[config.mk]
export PLATFORM = ihp-sg13g2
export DESIGN_NAME = fifo_sync_param_flat
export DESIGN_NICKNAME = d
export VERILOG_FILES = /design/src/rtl/fifo_sync_param_if.sv /design/src/rtl/fifo_sync_param.sv /design/src/flat_wrapper.sv
export SDC_FILE = /design/constraint.sdc
export NUM_CORES = 1
export LEC_CHECK = 0
export BUFFER_PORTS_ARGS = -buffer_cell sg13g2_buf_2
export CAP_MARGIN = 10
export CORE_MARGIN = 20
export CORE_UTILIZATION = 40
export CTS_BUF_LIST = sg13g2_buf_4
export CTS_CLUSTER_DIAMETER = 50
export DETAILED_ROUTE_END_ITERATION = 8
export HOLD_SLACK_MARGIN = 0.06
export SLEW_MARGIN = 5
export SYNTH_ARGS = -nofsm -noshare
export SYNTH_HDL_FRONTEND = slang
export SYNTH_SLANG_ARGS = --single-unit
[constraint.sdc]
create_clock -name clk -period 1.35 [get_ports clk]
set_clock_uncertainty 0.15 [all_clocks]
set_input_delay 0.27 -clock clk [delete_from_list [all_inputs] [get_ports clk]]
set_output_delay 0.27 -clock clk [all_outputs]
set_load 0.1 [all_outputs]
[src/rtl/fifo_sync_param_if.sv]
// Handshake and status bundle for fifo_sync_param.
// The master is the producer/consumer side. The slave is the FIFO.
interface fifo_sync_param_if #(
    parameter int WIDTH = 8,
    parameter int DEPTH = 4
);
    localparam int CW = $clog2(DEPTH + 1);

    logic [WIDTH-1:0] din;
    logic             push;
    logic             pop;
    logic             clr_err;
    logic [WIDTH-1:0] dout;
    logic             empty;
    logic             full;
    logic             almost_empty;
    logic             almost_full;
    logic [CW-1:0]    count;
    logic             overflow;
    logic             underflow;

    modport master (
        output din, push, pop, clr_err,
        input  dout, empty, full, almost_empty, almost_full,
        input  count, overflow, underflow
    );

    modport slave (
        input  din, push, pop, clr_err,
        output dout, empty, full, almost_empty, almost_full,
        output count, overflow, underflow
    );
endinterface

[src/rtl/fifo_sync_param.sv]
// Single-clock first-word-fall-through FIFO with any depth.
// It has occupancy thresholds and sticky overflow/underflow flags.
module fifo_sync_param #(
    parameter int WIDTH    = 8,
    parameter int DEPTH    = 4,
    parameter int AF_LEVEL = DEPTH - 1,
    parameter int AE_LEVEL = 1
) (
    input logic             clk,
    input logic             reset,
    fifo_sync_param_if.slave bus
);
    localparam int PW = (DEPTH > 1) ? $clog2(DEPTH) : 1;
    localparam int CW = $clog2(DEPTH + 1);
    localparam logic [PW-1:0] LAST = PW'(DEPTH - 1);

    logic [WIDTH-1:0] mem_q [DEPTH];
    logic [PW-1:0]    rd_ptr_q, rd_ptr_d;
    logic [PW-1:0]    wr_ptr_q, wr_ptr_d;
    logic [CW-1:0]    count_q, count_d;
    logic             ovf_q, ovf_d;
    logic             udf_q, udf_d;
    logic             empty_w, full_w;
    logic             wr_acc, rd_acc;

    assign empty_w = (count_q == '0);
    assign full_w  = (count_q == CW'(DEPTH));

    always_comb begin
        wr_acc   = bus.push && (!full_w || bus.pop);
        rd_acc   = bus.pop && !empty_w;
        wr_ptr_d = wr_ptr_q;
        rd_ptr_d = rd_ptr_q;
        count_d  = count_q;
        if (wr_acc) begin
            wr_ptr_d = (wr_ptr_q == LAST) ? '0 : wr_ptr_q + PW'(1);
        end
        if (rd_acc) begin
            rd_ptr_d = (rd_ptr_q == LAST) ? '0 : rd_ptr_q + PW'(1);
        end
        case ({wr_acc, rd_acc})
            2'b10:   count_d = count_q + CW'(1);
            2'b01:   count_d = count_q - CW'(1);
            default: count_d = count_q;
        endcase
        // An error event on the same edge as clr_err keeps the flag set
        ovf_d = (ovf_q && !bus.clr_err) || (bus.push && !bus.pop && full_w);
        udf_d = (udf_q && !bus.clr_err) || (bus.pop && empty_w);
    end

    always_ff @(posedge clk or negedge reset) begin
        if (!reset) begin
            rd_ptr_q <= '0;
            wr_ptr_q <= '0;
            count_q  <= '0;
            ovf_q    <= 1'b0;
            udf_q    <= 1'b0;
        end else begin
            rd_ptr_q <= rd_ptr_d;
            wr_ptr_q <= wr_ptr_d;
            count_q  <= count_d;
            ovf_q    <= ovf_d;
            udf_q    <= udf_d;
        end
    end

    // Storage has no reset; the count masks stale entries
    always_ff @(posedge clk) begin
        if (wr_acc) begin
            mem_q[wr_ptr_q] <= bus.din;
        end
    end

    assign bus.dout         = empty_w ? '0 : mem_q[rd_ptr_q];
    assign bus.empty        = empty_w;
    assign bus.full         = full_w;
    assign bus.almost_empty = (count_q <= CW'(AE_LEVEL));
    assign bus.almost_full  = (count_q >= CW'(AF_LEVEL));
    assign bus.count        = count_q;
    assign bus.overflow     = ovf_q;
    assign bus.underflow    = udf_q;
endmodule

[src/flat_wrapper.sv]
// flat-port wrapper written by rule: the top's interface ports become plain ports
module fifo_sync_param_flat 
#(
    parameter int WIDTH    = 8,
    parameter int DEPTH    = 4,
    parameter int AF_LEVEL = DEPTH - 1,
    parameter int AE_LEVEL = 1
)
  (clk, reset, bus_din, bus_push, bus_pop, bus_clr_err, bus_dout, bus_empty, bus_full, bus_almost_empty, bus_almost_full, bus_count, bus_overflow, bus_underflow);
  fifo_sync_param_if #(.WIDTH(WIDTH), .DEPTH(DEPTH)) bus_i ();
  input logic clk;
  input logic reset;
  input wire logic [$bits(bus_i.din)-1:0] bus_din;
  input wire logic [$bits(bus_i.push)-1:0] bus_push;
  input wire logic [$bits(bus_i.pop)-1:0] bus_pop;
  input wire logic [$bits(bus_i.clr_err)-1:0] bus_clr_err;
  output wire logic [$bits(bus_i.dout)-1:0] bus_dout;
  output wire logic [$bits(bus_i.empty)-1:0] bus_empty;
  output wire logic [$bits(bus_i.full)-1:0] bus_full;
  output wire logic [$bits(bus_i.almost_empty)-1:0] bus_almost_empty;
  output wire logic [$bits(bus_i.almost_full)-1:0] bus_almost_full;
  output wire logic [$bits(bus_i.count)-1:0] bus_count;
  output wire logic [$bits(bus_i.overflow)-1:0] bus_overflow;
  output wire logic [$bits(bus_i.underflow)-1:0] bus_underflow;
  assign bus_i.din = bus_din;
  assign bus_i.push = bus_push;
  assign bus_i.pop = bus_pop;
  assign bus_i.clr_err = bus_clr_err;
  assign bus_dout = bus_i.dout;
  assign bus_empty = bus_i.empty;
  assign bus_full = bus_i.full;
  assign bus_almost_empty = bus_i.almost_empty;
  assign bus_almost_full = bus_i.almost_full;
  assign bus_count = bus_i.count;
  assign bus_overflow = bus_i.overflow;
  assign bus_underflow = bus_i.underflow;
  fifo_sync_param #(.WIDTH(WIDTH), .DEPTH(DEPTH), .AF_LEVEL(AF_LEVEL), .AE_LEVEL(AE_LEVEL)) u_core (.clk(clk), .reset(reset), .bus(bus_i));
endmodule
Word-level counts from Yosys, hierarchy flattened
Memories as Yosys holds them, arrays and structs flattened.
Cells that the tools add are included.
{"block": "totals", "regBits": 9, "ram_bits": 32, "inputBits": 13, "out_inout_bits": 17, "elab_cells": 39, "mem_count": 1}
{"block": "classes", "addsub": 4, "magnitude_cmp": 2, "n_eq_ne": 5, "muxes": 6, "reduce_logical": 16}
{"name": "u_core.mem_q", "depth": 4, "width": 8, "read_ports": 1, "rd_clocked_by_memory_dff": 0, "wr": 1, "line_no": "fifo_sync_param.sv:17", "text": "logic [WIDTH-1:0] mem_q [DEPTH];"}
{"operator": "$mux W8", "n": 1}
{"operator": "$logic_and A1 B1 Y1", "n": 7}
{"operator": "$eq A2 B2 Y1 const B", "n": 3}
{"operator": "$pmux W3 S2", "n": 1}
{"operator": "$add A2 B1 Y2 const B", "n": 2}
{"operator": "$logic_not A1 Y1", "n": 4}
{"operator": "$mux W2", "n": 2}
{"operator": "$add A3 B1 Y3 const B", "n": 1}
{"operator": "$eq A3 B3 Y1 const B", "n": 1}
{"operator": "$ge A3 B2 Y1 const B", "n": 1}
{"operator": "$le A3 B1 Y1 const B", "n": 1}
{"operator": "$logic_not A3 Y1", "n": 1}
{"operator": "$logic_or A1 B1 Y1", "n": 3}
{"operator": "$sub A3 B1 Y3 const B", "n": 1}
{"operator": "$eq A2 B1 Y1 const B", "n": 1}
{"operator": "$mux W1", "n": 2}
{"operator": "$reduce_bool A2 Y1", "n": 1}

Depth between registers and ports, before layout
Gate-level depths: netlist of run 1.
{"block": "logic_depth", "ltp_word": 6, "depth_mapped": 6, "mapped_depth_nobuf": 4}

Worst setup path after synthesis of run 1
Ideal clock, no wire load.
{"block": "synth_path", "path_kind": "reg2out", "from": "reg u_core.count_q[1], in the netlist u_core.bus.count[1]", "to": "out bus_dout[0]", "arrival_time_ns": 1.841, "t_required_ns": 0.930, "setup_slack_ns": -0.911, "stages_incl_launch_ff": 5, "path_buffers": 2, "path_cell_list": "dfrbpq_1 buf_8 nor3_1 buf_1 nor2b_1"}
{"block": "synth_via", "elab_chain_cells": 2}
{"item": "start, declared", "line_no": "fifo_sync_param.sv:20", "text": "logic [CW-1:0] count_q, count_d;"}
{"item": "start signal, assigned", "line_no": "fifo_sync_param.sv:61", "text": "count_q <= count_d;"}
{"item": "$logic_not A3 Y1", "line_no": "fifo_sync_param.sv:26", "text": "assign empty_w = (count_q == '0);"}
{"item": "via bus_empty", "line_no": "flat_wrapper.sv:18", "text": "output wire logic [$bits(bus_i.empty)-1:0] bus_empty;"}
{"item": "$mux W8", "line_no": "fifo_sync_param.sv:74", "text": "assign bus.dout = empty_w ? '0 : mem_q[rd_ptr_q];"}
{"item": "end, declared", "line_no": "flat_wrapper.sv:17", "text": "output wire logic [$bits(bus_i.dout)-1:0] bus_dout;"}
The timed path passes the listed nets, and every way through them passes these cells.

Final worst setup path of run 1
{"block": "layout_path", "from": "reg u_core.rd_ptr_q[0]", "to": "out bus_dout[7]"}
{"block": "layout_via", "elab_chain_cells": 2}
{"item": "start, declared", "line_no": "fifo_sync_param.sv:18", "text": "logic [PW-1:0] rd_ptr_q, rd_ptr_d;"}
{"item": "start signal, assigned", "line_no": "fifo_sync_param.sv:59", "text": "rd_ptr_q <= rd_ptr_d;"}
{"item": "$mem_v2 Z4 W8"}
{"item": "$mux W8", "line_no": "fifo_sync_param.sv:74"}
No other way between the ends.

==> summary.md, run 1 <==
| Metric | Value |
|---|---|
| Avg WL per Cell | ~25 um |
| GR Util All Layers | 0.0489 |
| Via density | 5.50 |
| Synthesized area | about 3600 um^2 |
| Worst Path Max Fanout | 7 |
| Port buffer count | 29 |
| Synthesized area per cell | between 20 and 25 um^2 |
| Pre-CTS setup slack | about 0.050 ns |
| Max-fanout violation count | 0 |
| WL final | 5890 um |
| Max-slew violations | 0 |
| P&R area growth vs syn | 31.6% |
| MaxCap Viol Count | 0 |
| Initial antenna violation count | 0 |
| Violations in the final reports | setup timing |
| Worst-case clock buffer depth | 2 |
| Metal4 Wirelength | roughly 65 um |
| Measured slew at the worst slew-check pin | approximately 0.22 ns |
| Share of cells above drive strength 1 | 0.286 |
| Worst Path Required | 0.93 ns |
| Core ar. | between 8000 and 9000 um^2 |
| Synth Warn # | 1 |
| Worst-path clk slew | approximately 0.040 ns |
| Top Metal Used | Metal4 |
| Largest net degree at the start of global routing | 9 |
| Dpl hpwl | approximately 4500 um |
| H-tree Lvls | 3 |
| Tap cells | 0 |
| First-pass GRT wire length | slightly above 9000 um |
| Final hold viol count | 0 |
| Number of distinct library cells after synthesis | 28 |
| Metal2 Wirelength | 3230 um |
| CTS Buf Count | 9 |
| Root buf cell | buf_4 |
| Fmax achieved | 717 MHz |
| Status | finished, violations left |
| Antenna cell count | 0 |
| Die area | about 18000 um^2 |
| WS Path Type | reg2out |
| Final setup fails | 8 |
| Routed wl Metal3 | around 2600 um |
| Fin crit share | 1.03 |
| Worst EP arrival | slightly below 1 ns |
| Initial core utilization | 0.416 |
| Clock sink count | just over 40 |
| Setup TNS Final | -0.301 ns |
| RSZ-0062 raised after global routing | true |
| Drt drc | 0 |
| Via Count | around 1300 |
| Die height | ~130 um |
| Seq/Total Area, Yosys | 0.565 |
| Detail Route Antenna Nets | 0 |
| Flops & latches, synth | between 40 and 50 |
| Type of the worst min-delay path | in2async |
| Vias in the first global route | roughly 1400 |
| Skew-Pair Late Insertion Delay | roughly 0.22 ns |
| Initial DRT Pass Iterations | 4 |
| Setup ws final | -0.0454 ns |
| Period minus WS final | 1.40 ns |
| # IOs | 30 |
| Fin nets | ~240 |
| Synth Instances | approximately 150 |
| Crit end category | primary output |
| Most frequent cells in the layout | dfrbpq_1, mux2_1, tiehi |
| Crit start category | register |
| Grt total ovfl | 0 |
| CTS tree | done |
| Fillers | roughly 440 |
| # rows | 24 |
| DIE WIDTH | approximately 130 um |
| Most common cell after layout, fill and taps aside | dfrbpq_1 |
| First DRT Iteration DRCs | between 50 and 60 |
| GPL Wtd Cong | ~0.47 |
| Rel. slew slack | 0.913 |
sequential cells by signal, indices dropped and copies added, names as in the netlist:
name and flops:
u_core.mem_q 32, u_core.bus.count 3, u_core.rd_ptr_q 2, u_core.wr_ptr_q 2, u_core.bus.overflow 1, u_core.bus.underflow 1
worst max-delay path: stages, from the launching register on:
cell      delay, ns
dfrbpq_2       0.20
buf_8          0.09
mux4_1         0.20
nor2b_2        0.14
buf_16         0.11
metrics by stage:
stage	instance area (um^2)	instances	util	hold slack, ns
final	4680	231	0.548	0.0924
after global routing	4680	231	0.548	0.0710
after CTS	4640	230	0.544	0.0780
after detailed placement	4450	214	0.521	0.160
after global placement	4450	214	0.521	0.149
after floorplan	3840	178	-	0.134
cell type report:
| class | count | area [um^2] | area share |
|---|---|---|---|
| sequential | 41 | 2020 | 0.432 |
| multi-input combinational | 92 | 1440 | 0.308 |
| timing repair buffer | 46 | 793 | 0.170 |
| tie | 32 | 232 | 0.0497 |
| clock buffer | 9 | 131 | 0.0279 |
| clock inverter | 7 | 38.1 | 0.00815 |
| inverter | 4 | 21.8 | 0.00466 |
timing repair:
item | in CTS | in global routing
hold buffers | 0 | 0
setup buffers | 0 | 1
setup endpoints to repair | 9 | 11
resized for setup | 6 | 5
pin swaps | 0 | 0
synth_stat cells:
cell,n,area [um^2]
nand4_1,2,21.8
tiehi,1,7.26
mux4_1,8,305
o21ai_1,3,27.2
inv_1,4,21.8
xnor2_1,2,29.0
buf_8,1,23.6
nor2_2,1,10.9
nor2b_1,11,99.8
and2_2,1,10.9
xor2_1,3,43.5
buf_4,4,58.1
nand2b_1,3,27.2
nor2_1,6,43.5
a21oi_1,2,18.1
nor2b_2,1,12.7
dfrbpq_1,41,2010
or4_1,1,14.5
and2_1,2,18.1
nand3_1,2,18.1
buf_2,1,9.07
nor3_2,1,16.3
nand2_1,4,29.0
a22oi_1,3,32.5
buf_1,3,21.8
nand3b_1,2,25.4
nor3_1,2,18.1
mux2_1,32,581
final timing paths:
check                               startpoint             endpoint  slack, ns  depth (start not counted)
setup / recovery            u_core.rd_ptr_q[0]          bus_dout[7]      -0.05                          4
hold / removal                           reset  u_core.bus.count[2]       0.09                          1
setup reg to reg           u_core.bus.count[2]   u_core.mem_q[0][2]       0.16                          5
hold reg to reg             u_core.mem_q[3][4]   u_core.mem_q[3][4]       0.17                          1
max in group asynchronous                reset   u_core.wr_ptr_q[1]       0.72                          2
min in group clk                    bus_din[2]   u_core.mem_q[1][2]       0.11                          2
metal layers:
metal   up-vias  track usage
Metal1      691            -
Metal3       13       0.0758
Metal5        -            0
Metal2      567        0.126
Metal4        0            0
cell families after synthesis:
group | Yosys count | synth area share
flip-flops | 41 | 0.565
buffers and inverters | 13 | 0.0378
AO/OA/AOI/OAI | 8 | 0.0219
multiplexers | 40 | 0.249
XOR/XNOR | 5 | 0.0204
AND/OR/NAND/NOR | 39 | 0.103
other | 1 | 0.00204
Power of run 1 is left out: the tool's default activity adds up to more than one toggle a clock period on the data nets, which glitch-free logic cannot reach.
==> run 2, diff against run 1 <==
- clock period: 1.35 -> 1.5 ns (I/O delays scaled with it)
==> summary.md, run 2 (synthesis results as in run 1) <==
| Metric | Value |
|---|---|
| Post-Layout Cell Count | between 200 and 250 |
| Tap cells | 0 |
| Share of cells above drive strength 1 | 0.264 |
| Antenna cell count | 0 |
| Final setup fails | 0 |
| Number of flip-flops in the largest register | 32 |
| Via density | ~5.3 |
| CTS tree | done |
| Worst EP arrival | about 0.99 ns |
| Worst-path clk slew | around 0.04 ns |
| Die area | between 15000 and 20000 um^2 |
| Fillers | 470 |
| Metal2 Wirelength | roughly 2800 um |
| Setup TNS Final | 0 ns |
| Worst Path Required | 1.05 ns |
| Initial core utilization | 0.416 |
| Routed wl Metal3 | 2800 um |
| Final hold viol count | 0 |
| Vias in the first global route | approximately 1400 |
| First-pass GRT wire length | about 8700 um |
| GR Util All Layers | 0.0452 |
| Largest net degree at the start of global routing | 9 |
| Max-fanout violation count | 0 |
| Fin crit share | 0.957 |
| Clock sink count | 41 |
| Status | completed |
| Root buf cell | buf_4 |
| Most common cell after layout, fill and taps aside | dfrbpq_1 |
| P&R area growth vs syn | 27.6% |
| WS Path Type | reg2out |
| Crit start category | register |
| Fin nets | about 240 |
| CTS Buf Count | 9 |
| MaxCap Viol Count | 0 |
| # IOs | 30 |
| H-tree Lvls | 3 |
| Max-slew violations | 0 |
| Placed Area | roughly 4300 um^2 |
| # rows | 24 |
| First DRT Iteration DRCs | 37 |
| Port buffer count | 29 |
| Die height | roughly 130 um |
| GPL Wtd Cong | around 0.48 |
| Worst Path Max Fanout | 2 |
| Most flop-heavy register | u_core.mem_q |
| WL final | ~5600 um |
| Skew-Pair Late Insertion Delay | 0.23 ns |
| Measured slew at the worst slew-check pin | 0.250 ns |
| Type of the worst min-delay path | in2async |
| Most frequent cells in the layout | dfrbpq_1, mux2_1, tiehi |
| Avg WL per Cell | roughly 24 um |
| Worst-case clock buffer depth | 2 |
| Via Count | about 1200 |
| Period minus WS final | approximately 1.4 ns |
| Dpl hpwl | ~4300 um |
| DIE WIDTH | about 130 um |
| Hold buffers post-CTS | 0 |
| Fin area | 4530 um^2 |
| Placed cells | around 220 |
| Fmax achieved | slightly below 700 MHz |
| Initial DRT Pass Iterations | 4 |
| Detail Route Antenna Nets | 0 |
| Crit end category | primary output |
| Core ar. | 8530 um^2 |
| Metal4 Wirelength | roughly 40 um |
| Rel. slew slack | 0.900 |
| Initial antenna violation count | 0 |
| Drt drc | 0 |
| Grt total ovfl | 0 |
==> run 2: worst max-delay path, stage by stage, from the launching register on <==
cell	delay (ns)
dfrbpq_2	0.20
buf_2	0.09
mux4_1	0.20
nor2b_2	0.10
buf_4	0.17
==> run 2: area by class of cell <==
class	instances	area (um^2)	share of cell area
multi-input cells	92	1440	0.317
repair buffers	46	660	0.146
inverters	4	21.8	0.00480
tie cells	32	232	0.0512
flip-flops and latches	41	2020	0.445
clock buffers	9	131	0.0288
clock inverters	7	38.1	0.00840
==> run 2: final timing paths <==
path | slack, ns | start | cells past startpoint | to
setup / recovery | 0.06 | u_core.rd_ptr_q[0] | 4 | bus_dout[2]
hold / removal | 0.08 | reset | 1 | u_core.bus.underflow
setup reg to reg | 0.28 | u_core.bus.count[0] | 5 | u_core.mem_q[0][3]
hold reg to reg | 0.17 | u_core.wr_ptr_q[0] | 1 | u_core.wr_ptr_q[0]
max in group asynchronous | 0.81 | reset | 2 | u_core.wr_ptr_q[0]
min in group clk | 0.13 | bus_din[5] | 2 | u_core.mem_q[2][5]
==> run 2: timing repair <==
action | 4_1_cts | 5_1_grt
setup buffers | 0 | 0
endpoints found under the hold margin | 0 | 0
endpoints found under the setup margin | 9 | 8
gates resized for setup | 5 | 6
==> run 2: stage by stage <==
stage	worst slack [ns]	hold slack, ns	utilization
floorplan	0.0289	0.134	-
finish	0.0638	0.0824	0.531
global placement	0.141	0.153	0.505
CTS	-0.00742	0.0750	0.528
detailed placement	0.125	0.157	0.505
global route	-0.00367	0.0679	0.531
==> run 2: layer usage <==
metal   GRT usage  share of wire  up-vias
Metal1          -              -      692
Metal2      0.102           0.50      529
Metal3     0.0810           0.50        6
Metal4          0         0.0069        0
Metal5          0              0        -
Power of run 2 is left out for the same reason.
==> run 3, diff against run 2 <==
--- a/config.mk
+++ b/config.mk
@@ -6,5 +6,5 @@
 export NUM_CORES = 1
 export LEC_CHECK = 0
-export BUFFER_PORTS_ARGS = -buffer_cell sg13g2_buf_2
+export BUFFER_PORTS_ARGS = -buffer_cell sg13g2_buf_4
 export CAP_MARGIN = 10
 export CORE_MARGIN = 20
==> constraint.sdc (replaced) <==
create_clock -name clk -period 1.5 [get_ports clk]
set_clock_uncertainty 0.15 [all_clocks]
set_input_delay 0.075 -clock clk [delete_from_list [all_inputs] [get_ports clk]]
set_output_delay 0.075 -clock clk [all_outputs]
set_load 0.1 [all_outputs]
==> summary.md, run 3 (synthesis results as in run 1) <==
| Metric | Value |
|---|---|
| Status | completed |
| # Post-CTS Setup Buffers | 0 |
| Placed cells | 210 |
| CTS tree | done |
| H-tree Lvls | 3 |
| Drt drc | 0 |
| Via Count | 1296 |
| Most flop-heavy register | u_core.mem_q |
| Detail Route Antenna Nets | 0 |
| GR Layer Usage Metal4 | 0 |
| Largest net degree at the start of global routing | 9 |
| # IOs | 30 |
| Crit end category | primary output |
| P&R area growth vs syn | 29.6% |
| Period minus WS final | ~1.3 ns |
| Share of cells above drive strength 1 | 0.248 |
| Fmax achieved | 746 MHz |
| Type of the worst min-delay path | reg2reg |
| Initial antenna violation count | 0 |
| Skew-Pair Late Insertion Delay | between 0.2 and 0.25 ns |
| Initial DRT Pass Iterations | 3 |
| Final hold viol count | 0 |
| Fin nets | around 250 |
| Post-Layout Cell Count | 238 |
| CTS Buf Count | 9 |
| Worst-path clk slew | around 0.040 ns |
| Hold Path Cell Cnt | 1 |
| Metal2 Use GR | 0.125 |
| Metal2 Wirelength | ~3200 um |
| Leak | 276 nW |
| Vias in the first global route | ~1400 |
| Pwr dens | between 1000 and 1500 nW/um^2 |
| Routed wl Metal3 | about 2800 um |
| Hold Path Sink | u_core.mem_q[2][1] |
| First DRT Iteration DRCs | between 50 and 60 |
| Worst-path cell chain | buf_1 > nor3_2 > buf_1 > nor2b_2 > buf_4 |
| Measured slew at the worst slew-check pin | about 0.32 ns |
| MaxCap Viol Count | 0 |
| CP Buf/Inv Count | 3 |
| Die area | between 15000 and 20000 um^2 |
| CP top delay family | buffers and inverters |
| Port buffer count | 29 |
| Crit start category | register |
| Worst Path Required | ~1.3 ns |
| Worst Path Max Fanout | 8 |
| Via density | approximately 5.4 |
| Cell mode on critical path | buf_1 |
| Max-fanout violation count | 0 |
| Setup TNS Final | 0 ns |
| DIE WIDTH | between 100 and 150 um |
| VDD IR max | between 5000 and 6000 uV |
| Most frequent cells in the layout | buf_4, dfrbpq_1, mux2_1, tiehi, dlygate4sd3_1 |
| Reg-to-reg endpoint | u_core.mem_q[3][6] |
| Core ar. | about 8500 um^2 |
| Grt total ovfl | 0 |
| Max-slew violations | 0 |
| Number of flip-flops in the largest register | 32 |
| Worst path slowest cell | dfrbpq_2 |
| # rows | 24 |
| First-pass GRT wire length | 9550 um |
| Antenna cell count | 0 |
| RSZ-0062 raised after global routing | false |
| Dpl hpwl | 4490 um |
| CP peak stage delay | 0.19 ns |
| Final setup fails | 0 |
| WS Path Type | reg2out |
| Clock sink count | approximately 40 |
| Reg2Reg Launch Point | u_core.wr_ptr_q[0] |
| FF-to-FF setup slack | between 0.2 and 0.25 ns |
| Grt Metal3 use | 0.0810 |
| Reg2Reg Depth | 4 |
| Worst EP arrival | between 1 and 1.5 ns |
| Rel. slew slack | 0.874 |
| Worst-case clock buffer depth | 2 |
| GPL Wtd Cong | between 0.4 and 0.5 |
| GR Util All Layers | 0.0501 |
| Initial core utilization | 0.416 |
| Fin crit share | 0.894 |
| GRT busiest layer | Metal2 |
| Die height | approximately 130 um |
| Metal4 Wirelength | between 20 and 30 um |
| Root buf cell | buf_4 |
| Tap cells | 0 |
| Avg WL per Cell | 25.2 um |
| HP Start | u_core.mem_q[2][1] |
| WL final | 6000 um |
==> run 3: cell types whose count changed in the layout (fill, tap and decap cells not counted), sizes merged <==
cell,change
dlygate4sd3,+12
buf,-5
==> run 3: timing repair <==
item / 4_1_cts / 5_1_grt
gates resized for setup: 0 / 1
setup endpoints to repair: 0 / 9
endpoints found under the hold margin: 41 / 0
hold buffers: 12 / 0
==> run 3: how the worst max path moves through the flow <==
| stage | endpoint | slack [ns] | cells past startpoint | start |
|---|---|---|---|---|
| floorplan | bus_dout[0] | 0.08 | 4 | u_core.bus.count[1] |
| global placement | u_core.mem_q[3][2] | 0.28 | 4 | u_core.wr_ptr_q[0] |
| detailed placement | u_core.mem_q[3][6] | 0.27 | 4 | u_core.wr_ptr_q[0] |
| CTS | bus_empty | 0.03 | 4 | u_core.bus.count[0] |
| global route | bus_dout[3] | 0.05 | 4 | u_core.rd_ptr_q[1] |
| finish | bus_dout[4] | 0.16 | 5 | u_core.bus.count[0] |
==> run 3: routing by layer <==
layer | part of all wire | vias to the layer above
Metal4 | 0.0043 | 0
Metal5 | 0 | -
Metal3 | 0.46 | 8
Metal1 | - | 705
Metal2 | 0.54 | 583
==> run 3: area by class of cell <==
type / count / area (um^2)
Multi-Input combinational cell: 92 / 1440
Timing Repair Buffer: 53 / 726
Tie cell: 32 / 232
Clock inverter: 7 / 38.1
Inverter: 4 / 21.8
Sequential cell: 41 / 2010
Fill cell: 461 / 3930
Clock buffer: 9 / 131
==> run 3: stage by stage <==
stage	hold WS (ns)	util	total power [mW]	instance area [um^2]	setup WS (ns)
after global placement	0.0974	0.496	5.19	4230	0.282
after global routing	0.184	0.540	5.93	4600	0.0495
after CTS	0.170	0.539	5.74	4600	0.0320
after floorplan	0.0220	-	4.57	3820	0.0846
after detailed placement	0.0990	0.496	5.23	4230	0.267
final	0.171	0.540	5.69	4600	0.159
==> run 3: worst reg2reg max path, delay by kind of cell (launching register included) <==
family / cells / stage delay (ns)
multiplexers: 1 / 0.24
AND/OR/NAND/NOR: 2 / 0.40
flip-flops: 1 / 0.23
AO/OA/AOI/OAI: 1 / 0.13
==> run 3: power by group <==
part	total [mW]	switching [mW]	internal, mW
sequential	2.45	0.231	2.22
clock	0.485	0.250	0.234
combinational	2.75	1.58	1.17
total	5.69	2.06	3.63
(Power assumes the default switching activity.)
